[src/rtl/sl_pkg.sv]
// sl_pkg: types and constants shared by the SL link transmitter and receiver.
//   sl_mode_t     - word-length selector (8/16/32 data bits; 2'b11 behaves as 32)
//   sl_rx_state_t - receiver FSM states
//   mode_bits()   - number of data bits for a mode value
//   LINE_IDLE / LINE_STOP - line-pair values for {sl0, sl1}
package sl_pkg;

  typedef enum logic [1:0] {
    MODE8  = 2'b00,
    MODE16 = 2'b01,
    MODE32 = 2'b10
  } sl_mode_t;

  typedef enum logic [2:0] {
    IDLE,
    SYMBOL,
    GAP,
    STOP,
    FLUSH,
    STOP_FLUSH
  } sl_rx_state_t;

  localparam logic [1:0] LINE_IDLE = 2'b11;
  localparam logic [1:0] LINE_STOP = 2'b00;

  // Symbol counter saturates here so an over-long word can never wrap back to a legal count.
  localparam logic [5:0] BIT_CNT_MAX = 6'd34;

  function automatic logic [5:0] mode_bits(input logic [1:0] mode);
    logic [5:0] bits;
    case (mode)
      MODE8:   bits = 6'd8;
      MODE16:  bits = 6'd16;
      default: bits = 6'd32;
    endcase
    return bits;
  endfunction

endpackage

[src/rtl/sl_input_sync.sv]
// sl_input_sync: multi-stage synchroniser for the two asynchronous SL lines.
//   clk     - sampling clock
//   reset   - asynchronous active-high reset; all stages reset to the idle pair 2'b11
//   line_i  - raw {sl0, sl1}
//   line_o  - synchronised {sl0, sl1}, SYNC_STAGES cycles behind line_i
module sl_input_sync #(
  parameter int unsigned SYNC_STAGES = 2
) (
  input  logic       clk,
  input  logic       reset,
  input  logic [1:0] line_i,
  output logic [1:0] line_o
);

  logic [2*SYNC_STAGES-1:0] chain_q;

  // Resetting to idle keeps the receiver from seeing a phantom stop symbol after reset.
  always_ff @(posedge clk or posedge reset) begin
    if (reset) begin
      chain_q <= '1;
    end else begin
      chain_q <= {chain_q[2*SYNC_STAGES-3:0], line_i};
    end
  end

  assign line_o = chain_q[2*SYNC_STAGES-1 -: 2];

endmodule

[src/rtl/sl_receiver.sv]
// sl_receiver: receive side of the two-wire SL serial link.
//   clk, reset  - clock and asynchronous active-high reset
//   enable      - 0 holds the FSM idle and drops any partial word
//   mode        - word length 00=8, 01=16, 1x=32 bits; latched at the first symbol
//   sl0, sl1    - asynchronous link lines (low sl0 = bit 0, low sl1 = bit 1, both low = stop)
//   data        - last good word, zero-extended, held until the next good word
//   valid       - one-cycle strobe when data updates
//   parity_err  - one-cycle strobe, word rejected on odd-parity failure
//   frame_err   - one-cycle strobe, wrong symbol count or both lines low mid-symbol
//   timeout_err - one-cycle strobe, symbol or gap lasted too long
//   busy        - FSM not idle
module sl_receiver
  import sl_pkg::*;
#(
  parameter int unsigned SYNC_STAGES    = 2,
  parameter int unsigned TIMEOUT_CYCLES = 255,
  parameter int unsigned CNT_WIDTH      = 8
) (
  input  logic        clk,
  input  logic        reset,
  input  logic        enable,
  input  logic [1:0]  mode,
  input  logic        sl0,
  input  logic        sl1,
  output logic [31:0] data,
  output logic        valid,
  output logic        parity_err,
  output logic        frame_err,
  output logic        timeout_err,
  output logic        busy
);

  localparam logic [CNT_WIDTH-1:0] TmoLimit = CNT_WIDTH'(TIMEOUT_CYCLES);

  logic [1:0] line;
  logic       is_sym;
  logic       rx_bit;
  logic [5:0] n_bits;

  sl_rx_state_t state_q, state_d;
  logic [1:0]           mode_q, mode_d;
  logic [32:0]          shreg_q, shreg_d;
  logic [5:0]           bit_cnt_q, bit_cnt_d;
  logic [CNT_WIDTH-1:0] tmo_q, tmo_d;
  logic [31:0]          data_q, data_d;
  logic                 valid_q, valid_d;
  logic                 par_q, par_d;
  logic                 frame_q, frame_d;
  logic                 tout_q, tout_d;

  sl_input_sync #(
    .SYNC_STAGES(SYNC_STAGES)
  ) u_sync (
    .clk   (clk),
    .reset (reset),
    .line_i({sl0, sl1}),
    .line_o(line)
  );

  // Exactly one line low is a data symbol; the bit value is whichever line stayed high on sl0.
  assign is_sym = line[1] ^ line[0];
  assign rx_bit = line[1];
  assign n_bits = mode_bits(mode_q);

  always_comb begin
    state_d   = state_q;
    mode_d    = mode_q;
    shreg_d   = shreg_q;
    bit_cnt_d = bit_cnt_q;
    data_d    = data_q;
    valid_d   = 1'b0;
    par_d     = 1'b0;
    frame_d   = 1'b0;
    tout_d    = 1'b0;

    case (state_q)
      IDLE: begin
        if (is_sym) begin
          mode_d    = mode;
          shreg_d   = {32'd0, rx_bit};
          bit_cnt_d = 6'd1;
          state_d   = SYMBOL;
        end else if (line == LINE_STOP) begin
          state_d = STOP_FLUSH;
        end
      end
      SYMBOL: begin
        if (line == LINE_IDLE) begin
          state_d = GAP;
        end else if (line == LINE_STOP) begin
          frame_d = 1'b1;
          state_d = FLUSH;
        end else if (tmo_q == TmoLimit) begin
          tout_d  = 1'b1;
          state_d = FLUSH;
        end
      end
      GAP: begin
        if (is_sym) begin
          // Only the first N+1 symbols are kept; extras just bump the count.
          if (bit_cnt_q < n_bits + 6'd1) begin
            shreg_d = {shreg_q[31:0], rx_bit};
          end
          if (bit_cnt_q != BIT_CNT_MAX) begin
            bit_cnt_d = bit_cnt_q + 6'd1;
          end
          state_d = SYMBOL;
        end else if (line == LINE_STOP) begin
          state_d = STOP;
        end else if (tmo_q == TmoLimit) begin
          tout_d  = 1'b1;
          state_d = FLUSH;
        end
      end
      STOP: begin
        if (line == LINE_IDLE) begin
          state_d = IDLE;
          if (bit_cnt_q != n_bits + 6'd1) begin
            frame_d = 1'b1;
          end else if (^shreg_q == 1'b0) begin
            par_d = 1'b1;
          end else begin
            // Upper bits were cleared at word start, so this is already zero-extended.
            data_d  = shreg_q[32:1];
            valid_d = 1'b1;
          end
        end
      end
      FLUSH, STOP_FLUSH: begin
        if (line == LINE_IDLE) begin
          state_d = IDLE;
        end
      end
      default: state_d = IDLE;
    endcase

    if (!enable) begin
      state_d = IDLE;
      data_d  = data_q;
      valid_d = 1'b0;
      par_d   = 1'b0;
      frame_d = 1'b0;
      tout_d  = 1'b0;
    end

    if (state_d != state_q) begin
      tmo_d = '0;
    end else if (state_q == SYMBOL || state_q == GAP) begin
      tmo_d = tmo_q + 1'b1;
    end else begin
      tmo_d = '0;
    end
  end

  always_ff @(posedge clk or posedge reset) begin
    if (reset) begin
      state_q   <= IDLE;
      mode_q    <= 2'b00;
      shreg_q   <= '0;
      bit_cnt_q <= '0;
      tmo_q     <= '0;
      data_q    <= '0;
      valid_q   <= 1'b0;
      par_q     <= 1'b0;
      frame_q   <= 1'b0;
      tout_q    <= 1'b0;
    end else begin
      state_q   <= state_d;
      mode_q    <= mode_d;
      shreg_q   <= shreg_d;
      bit_cnt_q <= bit_cnt_d;
      tmo_q     <= tmo_d;
      data_q    <= data_d;
      valid_q   <= valid_d;
      par_q     <= par_d;
      frame_q   <= frame_d;
      tout_q    <= tout_d;
    end
  end

  assign data        = data_q;
  assign valid       = valid_q;
  assign parity_err  = par_q;
  assign frame_err   = frame_q;
  assign timeout_err = tout_q;
  assign busy        = (state_q != IDLE);

endmodule

[config.mk]
export PLATFORM = ihp-sg13g2
export DESIGN_NAME = sl_receiver
export DESIGN_NICKNAME = d
export VERILOG_FILES = /design/src/rtl/sl_pkg.sv /design/src/rtl/sl_input_sync.sv /design/src/rtl/sl_receiver.sv
export SDC_FILE = /design/constraint.sdc
export NUM_CORES = 1
export LEC_CHECK = 0
export CORE_MARGIN = 22
export CORE_UTILIZATION = 38
export CTS_CLUSTER_DIAMETER = 30
export DETAILED_ROUTE_END_ITERATION = 10
export DONT_BUFFER_PORTS = 1
export HOLD_SLACK_MARGIN = 0.06
export PLACE_DENSITY_LB_ADDON = 0.05
export SLEW_MARGIN = 40
export SYNTH_ARGS = -nofsm -noshare
export SYNTH_HDL_FRONTEND = slang
export SYNTH_SLANG_ARGS = --single-unit
[constraint.sdc]
create_clock -name clk -period 2.55 [get_ports clk]
set_input_delay 0.255 -clock clk [delete_from_list [all_inputs] [get_ports clk]]
set_output_delay 0.255 -clock clk [all_outputs]
set_load 0.01 [all_outputs]
## Yosys cells after proc, flatten, opt, wreduce, memory -nomap -nowiden

Cells that the tools add are included.
Widths: inputs -> output; s select.

| word-level totals | value |
|---|---|
| bits in writable memories | 0 |
| flip-flop bits (word level) | 92 |
| logic and storage cells | 87 |
| bits in read-only memories | 0 |
| output and inout bits | 37 |
| memories kept | 0 |
| latch bits | 0 |

| operators by class | value |
|---|---|
| $add $sub $neg | 3 |
| magnitude comparators | 1 |
| multipliers | 0 |
| shift operators | 0 |
| muxes and demuxes | 43 |
| reduce and logical (&&, ||, !) cells | 12 |
| divide/modulo/power cells | 0 |
| equality and inequality tests | 15 |
| bitwise operators | 2 |

Operators by type and width:

| cell | count |
|---|---|
| $mux 33 | 3 |
| $pmux 33 s2 | 1 |
| $reduce_xor 33->1 | 1 |
| $mux 3 | 9 |
| $pmux 6 s2 | 2 |
| $mux 1 | 20 |
| $mux 6 | 3 |
| $mux 8 | 2 |
| $add 6x1->6 const B | 2 |
| $pmux 3 s4 | 1 |
| $add 8x1->8 const B | 1 |
| $eq 8x8->1 const B | 1 |
| $ne 2x2->1 const B | 4 |
| $reduce_and 4->1 | 2 |
| $eq 3x2->1 const B | 2 |
| $eq 3x3->1 const B | 2 |
| $lt 6x6->1 | 1 |
| $ne 6x6->1 | 1 |
| $ne 6x6->1 const B | 1 |
| $reduce_and 5->1 | 1 |
| $logic_not 2->1 | 2 |
| $pmux 1 s2 | 2 |
| $eq 3x1->1 const B | 1 |
| $logic_not 3->1 | 1 |
| other kinds (10) | 10 |

## Longest topological paths before layout

Gate-level depths: netlist of run 1.

| depth | value |
|---|---|
| depth after elaboration | 8 |
| mapped depth | 10 |
| depth with buffers taken out | 7 |

## By module

From an unflattened synthesis of run 1, not the netlist that was laid out.

| second synthesis, totals | value |
|---|---|
| cells, all modules | 403 |
| area, all modules | 7,801.8 um^2 |

Modules (own cells, without submodules):

| module | seq. area each (um^2) | cells an instance | times used | area each (um^2) |
|---|---|---|---|---|
| sl_receiver | 4,311.0 | 392 | 1 | 7,555.1 |
| sl_input_sync | 196.0 | 11 | 1 | 246.8 |

## Least setup slack after synthesis of run 1

No wires, ideal clock.

| path | value |
|---|---|
| path kind | reg-to-reg |
| start | register shreg_q[7] |
| end | register data_q[24], in the netlist data[24] |
| buffers on the path | 2 |
| period minus slack after synthesis | 1.426 ns |
| library setup time | 0.123 ns |
| arrival time | 1.302 ns |
| path slack | 1.124 ns |
| data required time | 2.427 ns |
| stages on the path, launching flop included | 10 |
| path through | dfrbpq_1 xor2_1 xnor2_1 xnor2_1 xnor2_1 xnor2_1 mux2_2 buf_8 buf_8 mux2_2 |

| on the way | value |
|---|---|
| cells in the longest elaborated chain, start to end | 2 |

Ends and longest elaborated chain:

| what | RTL line | text |
|---|---|---|
| start: declaration | sl_receiver.sv:42 | `logic [32:0] shreg_q, shreg_d;` |
| start signal: assignment | sl_receiver.sv:170 | `shreg_q <= shreg_d;` |
| $reduce_xor 33->1 | sl_receiver.sv:120 | `end else if (^shreg_q == 1'b0) begin` |
| $reduce_and 5->1 (no line) | - |  |
| end signal: assignment | sl_receiver.sv:173 | `data_q <= data_d;` |
| end: declaration | sl_receiver.sv:45 | `logic [31:0] data_q, data_d;` |

Every way passes these cells.
A chain may end at the register's enable or synchronous reset.

## Worst setup path in the final report of run 1

| path | value |
|---|---|
| start | register shreg_q[20] |
| end | register data_q[28], in the netlist data[28] |

The elaborated chain is that of the path after synthesis.

==> metrics, run 1 <==
Rel. slew slack 0.8646; critical path depth 8; GP Congestion around 0.49; drt via density 6.284; CP Buf/Inv Count 1; Slowest cell on crit path buf_1; clock buffer depth 2; Hold Path Class in2reg; # Taps 0; vias in the first global route between 2000 and 3000; core footprint approximately 20000 um2; worst skew pair latency ~0.29 ns; DRC violations left 0; crit path cell chain xnor2_1 > xnor2_1 > xnor2_1 > xnor2_1 > xnor2_1 > mux2_2 > buf_1 > mux2_2; worst slew pin tran roughly 0.34 ns; Critical Path Max Stage Delay between 0.2 and 0.3 ns; Initial DRC Count 78; DR WL Metal3 5734 um; setup TNS 0 ns; Inserted Diodes 0; layout overhead on the synthesized area 11.17%; initial antenna violation count 0; Detail Placement HPWL around 9300 um; fin area around 8700 um2; Routed Antenna Nets 0; CP max FO 8; delay-heaviest family, CP XOR/XNOR gates; die area between 30000 and 40000 um2; IO Port Bufs 0; Crit path required time approximately 2.7 ns; Post-CTS Hold Buffers 3; synthesized flop and latch total 92; mux share of post-synthesis cell area 0.1588; min Tclk post-route 1.742 ns; Pre-Repair DR Iteration Count 4; Achievable Freq ~570 MHz; Period Utilization, post-route 0.6830; xor/xnor cell area share of the yosys netlist 0.06860; die height between 150 and 200 um; r2r worst-path depth 8; Metal2 wire length about 6500 um; Critical Path AT 1.92 ns; violated checks fanout limit; Nets approximately 410; # setup viols final 0; Slew Viols, Final 0; leakage power between 700 and 800 nW; GRT Total Usage 0.04992; ys flop type dfrbpq_1; Power Density 400.7 nW/um2; synth unique cells 27; Reg clk slew, reported paths 0.03 ns; YS warnings 1; Fin. Hold Viols 0; startpoint types register; Root Buffer buf_8; initial core utilization 0.3913; crit end category register; Worst IR Drop VDD between 5 and 6 mV; placed instance area 7884 um2; CTS resizes 0; Cell Area, Synth 7829 um2; CTS buffer count 17; CP Class reg2reg; max-fanout violation count 1; H-tree depth 4; RSZ-0062 raised after global routing false; first-pass GRT wire length around 20000 um; I/O Pins between 40 and 50; CTS sink cnt 92; Compound-Gate Fraction of Synth Area 0.05097; Post-CTS Setup Bufs 0; Setup Skew approximately 0.0052 ns; Post-Syn Instances around 370; via count between 2000 and 3000; Max-Cap Viols 0; die outline width 187.5 um; total nets after synthesis about 370; Layout fillers approximately 1200; Simple-Gate Fraction of Synth Area 0.1119; largest family of logic cells by synthesized area multiplexers; Avg Cell Area, Syn 21.39 um2; hold depth 2; TritonCTS clock tree done; Cell Rows 37; global route total overflow 0; share of cells above drive strength 1 0.08333; post-synthesis sequential area ratio 0.5757; largest net degree at the start of global routing 17; status complete, but fails checks; Top cell by count, worst path xnor2_1; drt total wl between 10000 and 15000 um; Metal4 wire len between 90 and 100 um; per-cell routed wire length between 30 and 40 um
[synthesized netlist by cell type (2+ instances only)]
library cell  count  area share
dfrbpq_1         92        0.58
mux2_1           52        0.12
and2_1           34       0.039
xnor2_1          33       0.061
nor2_1           23       0.021
o21ai_1          19       0.022
mux2_2           15       0.038
a21oi_1          13       0.015
inv_1            13      0.0090
nand2_1          11       0.010
nand3_1           8      0.0093
buf_1             7      0.0065
a21o_1            6      0.0097
nand2b_1          5      0.0058
buf_2             4      0.0046
buf_8             4       0.012
nand4_1           4      0.0056
nor2b_1           4      0.0046
xor2_1            4      0.0074
a22oi_1           3      0.0042
nor3_1            3      0.0035
and4_1            2      0.0037
nor4_1            2      0.0028
or2_1             2      0.0023
[registers in the layout, indices dropped and copies added, names as in the netlist]
signal and cells:
shreg_q 33, timeout_err 1, u_sync.chain_q 4, valid 1, tmo_q 8, parity_err 1
mode_q 2, bit_cnt_q 6, state_q 3, frame_err 1, data 32
[report_power, final]
group          switching, W  total [W]  internal [W]
registers         0.0000121    0.00198       0.00197
logic             0.0000688   0.000122     0.0000531
clock network      0.000439    0.00138      0.000942
total              0.000520    0.00349       0.00297
[per-stage QoR]
stage               hold slack (ns)  std cells  worst slack [ns]    util  total power, W
floorplan                    0.1836        366            0.4989       -        0.002097
global placement             0.1861        384            0.7881  0.3941        0.002122
detailed placement           0.1845        384            0.7766  0.3941        0.002123
CTS                         0.06351        408            0.7551  0.4351        0.003520
global route                0.06568        408            0.6200  0.4351        0.003590
finish                      0.07731        408            0.8083  0.4351        0.003488
[final cells by class]
class / instances / area (um2) / area share
Clock inverter: 4 / 21.77 / 0.002502
Timing Repair Buffer: 37 / 299.4 / 0.03440
Clock buffer: 17 / 749.3 / 0.08610
Multi-Input combinational cell: 245 / 3055 / 0.3511
Sequential cell: 92 / 4507 / 0.5178
Inverter: 13 / 70.76 / 0.008130
[layout by cell type (no fill, tap or decap), types with 4 or more instances in the layout]
master,instances
dfrbpq_1,92
mux2_1,52
and2_1,34
xnor2_1,33
buf_1,32
nor2_1,23
o21ai_1,19
inv_1,17
buf_16,16
mux2_2,15
a21oi_1,13
nand2_1,11
nand3_1,8
a21o_1,6
nand2b_1,5
nor2b_1,4
nand4_1,4
xor2_1,4
[logic make-up after synthesis]
| group | Yosys count |
|---|---|
| xor+xnor | 37 |
| compound gates | 41 |
| mux | 67 |
| flops | 92 |
| simple gates | 100 |
| buf+inv | 29 |
[layer usage]
metal	up-vias	track usage	share of wire
Metal1	1399	-	-
Metal2	1155	0.1198	0.53
Metal3	10	0.08382	0.46
Metal4	0	0	0.0074
Metal5	-	0	0
[worst reg2reg max path, stage delays in order, from the launching register on]
cell and delay [ns]:
dfrbpq_1 0.23, xnor2_1 0.12, xnor2_1 0.15, xnor2_1 0.13, xnor2_1 0.12, xnor2_1 0.18, mux2_2 0.21, buf_1 0.25
mux2_2 0.23
[final timing paths]
kind / endpoint / slack (ns) / from
worst max-delay path: data[28] / 0.81 / shreg_q[20]
worst min-delay path: state_q[1] / 0.08 / enable
worst max register to register: data[28] / 0.81 / shreg_q[20]
worst min register to register: u_sync.chain_q[3] / 0.19 / u_sync.chain_q[1]
max in group asynchronous: bit_cnt_q[4] / 1.65 / reset
min in group asynchronous: shreg_q[23] / 0.23 / reset
No activity file was read; power rests on OpenSTA's default activity.
==> inputs of run 2 (changes only) <==
==> constraint.sdc (replaced) <==
create_clock -name clk -period 1.5 [get_ports clk]
set_input_delay 0.15 -clock clk [delete_from_list [all_inputs] [get_ports clk]]
set_output_delay 0.15 -clock clk [all_outputs]
set_load 0.01 [all_outputs]
==> metrics, run 2 (synthesized netlist as in run 1, its figures left out) <==
layout overhead on the synthesized area 20.00%; CP max FO 7; # setup viols final 0; global route total overflow 0; Reg clk slew, reported paths ~0.03 ns; Max-Cap Viols 0; core footprint ~20000 um2; r2r worst-path depth 9; Achievable Freq roughly 670 MHz; hold path startpoint u_sync.chain_q[1]; Inserted Diodes 0; drt total wl ~13000 um; RR Endpoint data[20]; Worst IR Drop VDD between 6 and 7 mV; per-cell routed wire length about 27 um; IO Port Bufs 0; CTS buffer count 17; GRT Total Usage 0.05066; die area around 35000 um2; initial core utilization 0.3913; TritonCTS clock tree done; Period Utilization, post-route 0.9943; hold depth 0; startpoint types register; Final Power about 0.0060 W; RR Startpoint shreg_q[13]; max-fanout violation count 1; most frequent cells in the layout dfrbpq_1, buf_1, mux2_1, and2_1, xnor2_1; GP Congestion a little under 0.5; most common cell after layout, fill and taps aside dfrbpq_1; Fin. Hold Viols 0; Critical Path AT about 1.7 ns; violated checks fanout limit; vias in the first global route between 2000 and 3000; Power Density 635.0 nW/um2; CP Class reg2reg; Crit path required time roughly 1.7 ns; via count between 2000 and 3000; crit end category register; share of cells above drive strength 1 0.1068; clock buffer depth 2; DR WL Metal3 approximately 5600 um; flop2flop setup slack about 0.0086 ns; worst slew pin tran between 0.2 and 0.25 ns; RSZ-0062 raised after global routing true; Rel. slew slack 0.9031; Metal4 wire len 29 um; Initial DRC Count between 80 and 90; setup TNS 0 ns; # Taps 0; Detail Placement HPWL 9698 um; status complete, but fails checks; CTS sink cnt slightly above 90; die outline width around 190 um; Metal2 wire length approximately 7000 um; Cell Rows 37; worst hold slack between 0.15 and 0.2 ns; Hold Path Class reg2reg; Routed Antenna Nets 0; H-tree depth 4; initial antenna violation count 0; Setup Skew around 0.0045 ns; die height 187.5 um; leakage power approximately 730 nW; DRC violations left 0; min Tclk post-route 1.491 ns; worst skew pair latency a little under 0.3 ns; max reg flops 33; I/O Pins 44; largest net degree at the start of global routing 17; Nets ~470; Root Buffer buf_8; Largest Register shreg_q; drt via density approximately 5.8; first-pass GRT wire length ~20000 um; Slew Viols, Final 0; hold endpoint u_sync.chain_q[3]; Pre-Repair DR Iteration Count 4
[run 2: changes by cell type in the layout (fill, tap and decap cells not counted), sizes merged]
| cell | change |
|---|---|
| dlygate4sd3 | +3 |
| buf | +57 |
[run 2: metrics by stage]
| stage | worst slack (ns) | utilization | area (um2) | std cells |
|---|---|---|---|---|
| after floorplan | 0.07445 | - | 7831 | 366 |
| after global placement | -0.02197 | 0.4206 | 8413 | 434 |
| after detailed placement | -0.02159 | 0.4206 | 8413 | 434 |
| after CTS | -0.007764 | 0.4664 | 9330 | 466 |
| after global routing | -0.06220 | 0.4696 | 9395 | 468 |
| final | 0.008591 | 0.4696 | 9395 | 468 |
[run 2: worst max-delay path by stage]
| stage | startpoint | to | slack (ns) | cells past startpoint |
|---|---|---|---|---|
| after global placement | shreg_q[13] | data[0] | -0.02 | 8 |
| after CTS | shreg_q[13] | data[26] | -0.008 | 9 |
| after detailed placement | shreg_q[13] | data[0] | -0.02 | 8 |
| after floorplan | shreg_q[7] | data[24] | 0.07 | 9 |
| after global routing | shreg_q[13] | data[21] | -0.06 | 9 |
| final | shreg_q[13] | data[20] | 0.009 | 9 |
[run 2: cell type report]
class / instances / area [um2]
multi-input cells: 245 / 3059
repair buffers: 97 / 979.8
inverters: 13 / 72.58
flip-flops and latches: 92 / 4512
clock buffers: 17 / 749.3
fillers: 1140 / 10610
clock inverters: 4 / 21.77
[run 2: worst max-delay path, stage by stage, from the launching register on]
cell and delay, ns:
dfrbpq_2 0.19, xor2_1 0.13, xnor2_1 0.12, xnor2_1 0.13, xnor2_1 0.12, xnor2_1 0.13, mux2_2 0.24, buf_8 0.10
buf_16 0.08, mux2_1 0.13
[run 2: where the power goes]
part	internal, W	total (W)	switching, W
Combinational	0.000121	0.000251	0.000130
Clock	0.00160	0.00235	0.000746
Sequential	0.00335	0.00337	0.0000145
Total	0.00507	0.00597	0.000890
[run 2: timing repair]
action / 4_1_cts / 5_1_grt
setup buffers: 5 / 2
setup endpoints to repair: 23 / 40
gates cloned: 0 / 0
endpoints found under the hold margin: 11 / 0
pin swaps: 6 / 9
resized for setup: 2 / 5
hold buffers: 6 / 0
[run 2: metal layers]
metal	track usage	share of wire	vias to the layer above
Metal1	-	-	1519
Metal3	0.08140	0.44	11
Metal2	0.1263	0.55	1169
Metal5	0	0	-
Metal4	0	0.0023	0
==> inputs of run 3 (changes only) <==
--- a/config.mk
+++ b/config.mk
@@ -5,6 +5,8 @@
 export SDC_FILE = /design/constraint.sdc
 export NUM_CORES = 1
 export LEC_CHECK = 0
+export CELL_PAD_IN_SITES_DETAIL_PLACEMENT = 0
+export CELL_PAD_IN_SITES_GLOBAL_PLACEMENT = 1
 export CORE_MARGIN = 22
 export CORE_UTILIZATION = 38
 export CTS_CLUSTER_DIAMETER = 30
==> metrics, run 3 (synthesized netlist as in run 1, its figures left out) <==
Critical Path AT approximately 1.7 ns; crit end category register; GRT Total Usage 0.04989; leakage power around 740 nW; die area 35170 um2; most common cell after layout, fill and taps aside dfrbpq_1; status complete, but fails checks; Worst IR Drop VDD between 3 and 4 mV; RSZ-0062 raised after global routing true; Initial DRC Count between 70 and 80; initial antenna violation count 0; Crit path required time 1.67 ns; drt total wl 12280 um; placed cells approximately 440; per-cell routed wire length 26.23 um; core footprint between 20000 and 25000 um2; hold endpoint u_sync.chain_q[3]; violated checks fanout limit; Largest Register shreg_q; worst slew pin tran around 0.23 ns; Setup Skew between 0.004 and 0.005 ns; hold path startpoint u_sync.chain_q[1]; I/O Pins 44; Cell Rows 37; Power Density approximately 640 nW/um2; most frequent cells in the layout dfrbpq_1, buf_1, mux2_1, and2_1, xnor2_1; GP Congestion between 0.4 and 0.5; Fin. Hold Viols 0; via count roughly 2700; Metal4 wire len between 10 and 15 um; CP startpoint shreg_q[7]; # setup viols final 0; Non-Filler Instances between 400 and 500; Max-Cap Viols 0; r2r worst-path depth 8; share of cells above drive strength 1 0.1111; Routed Antenna Nets 0; DR WL Metal3 around 5600 um; RR Endpoint data[1]; worst skew pair latency ~0.29 ns; Rel. slew slack 0.9094; CP max FO 7; Achievable Freq between 600 and 700 MHz; Pre-Repair DR Iteration Count 4; vias in the first global route ~3000; hold depth 0; max-fanout violation count 1; CTS buffer count 17; flop2flop setup slack approximately 0.017 ns; layout overhead on the synthesized area 19.03%; global route total overflow 0; Hold Path Class reg2reg; startpoint types register; IO Port Bufs 0; Root Buffer buf_8; Period Utilization, post-route 0.9886; min Tclk post-route between 1 and 1.5 ns; Reg clk slew, reported paths approximately 0.03 ns; worst hold slack between 0.15 and 0.2 ns; Slew Viols, Final 0; # Taps 0; H-tree depth 4; Inserted Diodes 0; die outline width 187.5 um; clock buffer depth 2; die height roughly 190 um; first-pass GRT wire length around 20000 um; Metal2 wire length 6644 um; CP Class reg2reg; Nets ~470; max reg flops 33; TritonCTS clock tree done; CTS sink cnt roughly 90; RR Startpoint shreg_q[7]; DRC violations left 0; Detail Placement HPWL between 9000 and 10000 um; drt via density roughly 5.8; initial core utilization 0.3913; largest net degree at the start of global routing 17; Layout fillers around 1100
run 3: cell types whose count changed in the layout (fill, tap and decap cells not counted):
cell      delta
nor3_1       -1
buf_1        -3
dfrbpq_1     +2
nor3_2       +1
buf_2        +5
buf_16       -3
buf_4        -1
dfrbpq_2     -2
buf_8        +2
run 3: critical path: stages, from the launching register on:
cell and delay (ns):
dfrbpq_1 0.18, xor2_1 0.12, xnor2_1 0.11, xnor2_1 0.15
xnor2_1 0.13, xnor2_1 0.12, mux2_2 0.28, buf_8 0.12
mux2_2 0.14
run 3: area by class of cell:
class / instances / area (um2) / area share
clock buffers: 17 / 749.3 / 0.08041
multi-input cells: 245 / 3066 / 0.3291
repair buffers: 97 / 899.9 / 0.09657
clock inverters: 4 / 21.77 / 0.002336
flip-flops and latches: 92 / 4509 / 0.4838
inverters: 13 / 72.58 / 0.007788
run 3: worst max-delay path by stage:
stage / to / cells past startpoint
floorplan: data[24] / 9
global placement: data[0] / 9
detailed placement: data[30] / 8
CTS: data[29] / 8
global route: data[1] / 8
finish: data[1] / 8
run 3: metal layers:
metal,global-route usage,part of all wire,up-vias
Metal4,0,0.0011,0
Metal5,0,0,-
Metal1,-,-,1521
Metal3,0.08266,0.46,6
Metal2,0.1211,0.54,1198
run 3: stage by stage:
step | utilization | setup slack (ns) | setup TNS [ns] | power (W) | cell area (um2)
after floorplan | - | 0.07445 | 0 | 0.003558 | 7831
after CTS | 0.4649 | -0.03961 | -0.4035 | 0.006011 | 9301
after detailed placement | 0.4196 | -0.04815 | -0.9458 | 0.003642 | 8393
after global placement | 0.4196 | -0.05402 | -1.089 | 0.003642 | 8393
after global routing | 0.4658 | -0.1375 | -3.739 | 0.006128 | 9319
final | 0.4658 | 0.01711 | 0 | 0.005953 | 9319
run 3: where the power goes:
group | switching, W | internal, W | total [W]
Clock | 0.000724 | 0.00160 | 0.00233
Sequential | 0.0000147 | 0.00335 | 0.00337
Combinational | 0.000133 | 0.000126 | 0.000259
Total | 0.000872 | 0.00508 | 0.00595
run 3: repair_timing:
action / CTS / global route
setup endpoints to repair: 30 / 50
pin swaps: 4 / 2
hold endpoints to repair: 13 / 0
setup buffers: 5 / 0
gates cloned: 0 / 0
gates resized for setup: 1 / 4
hold buffers: 6 / 0
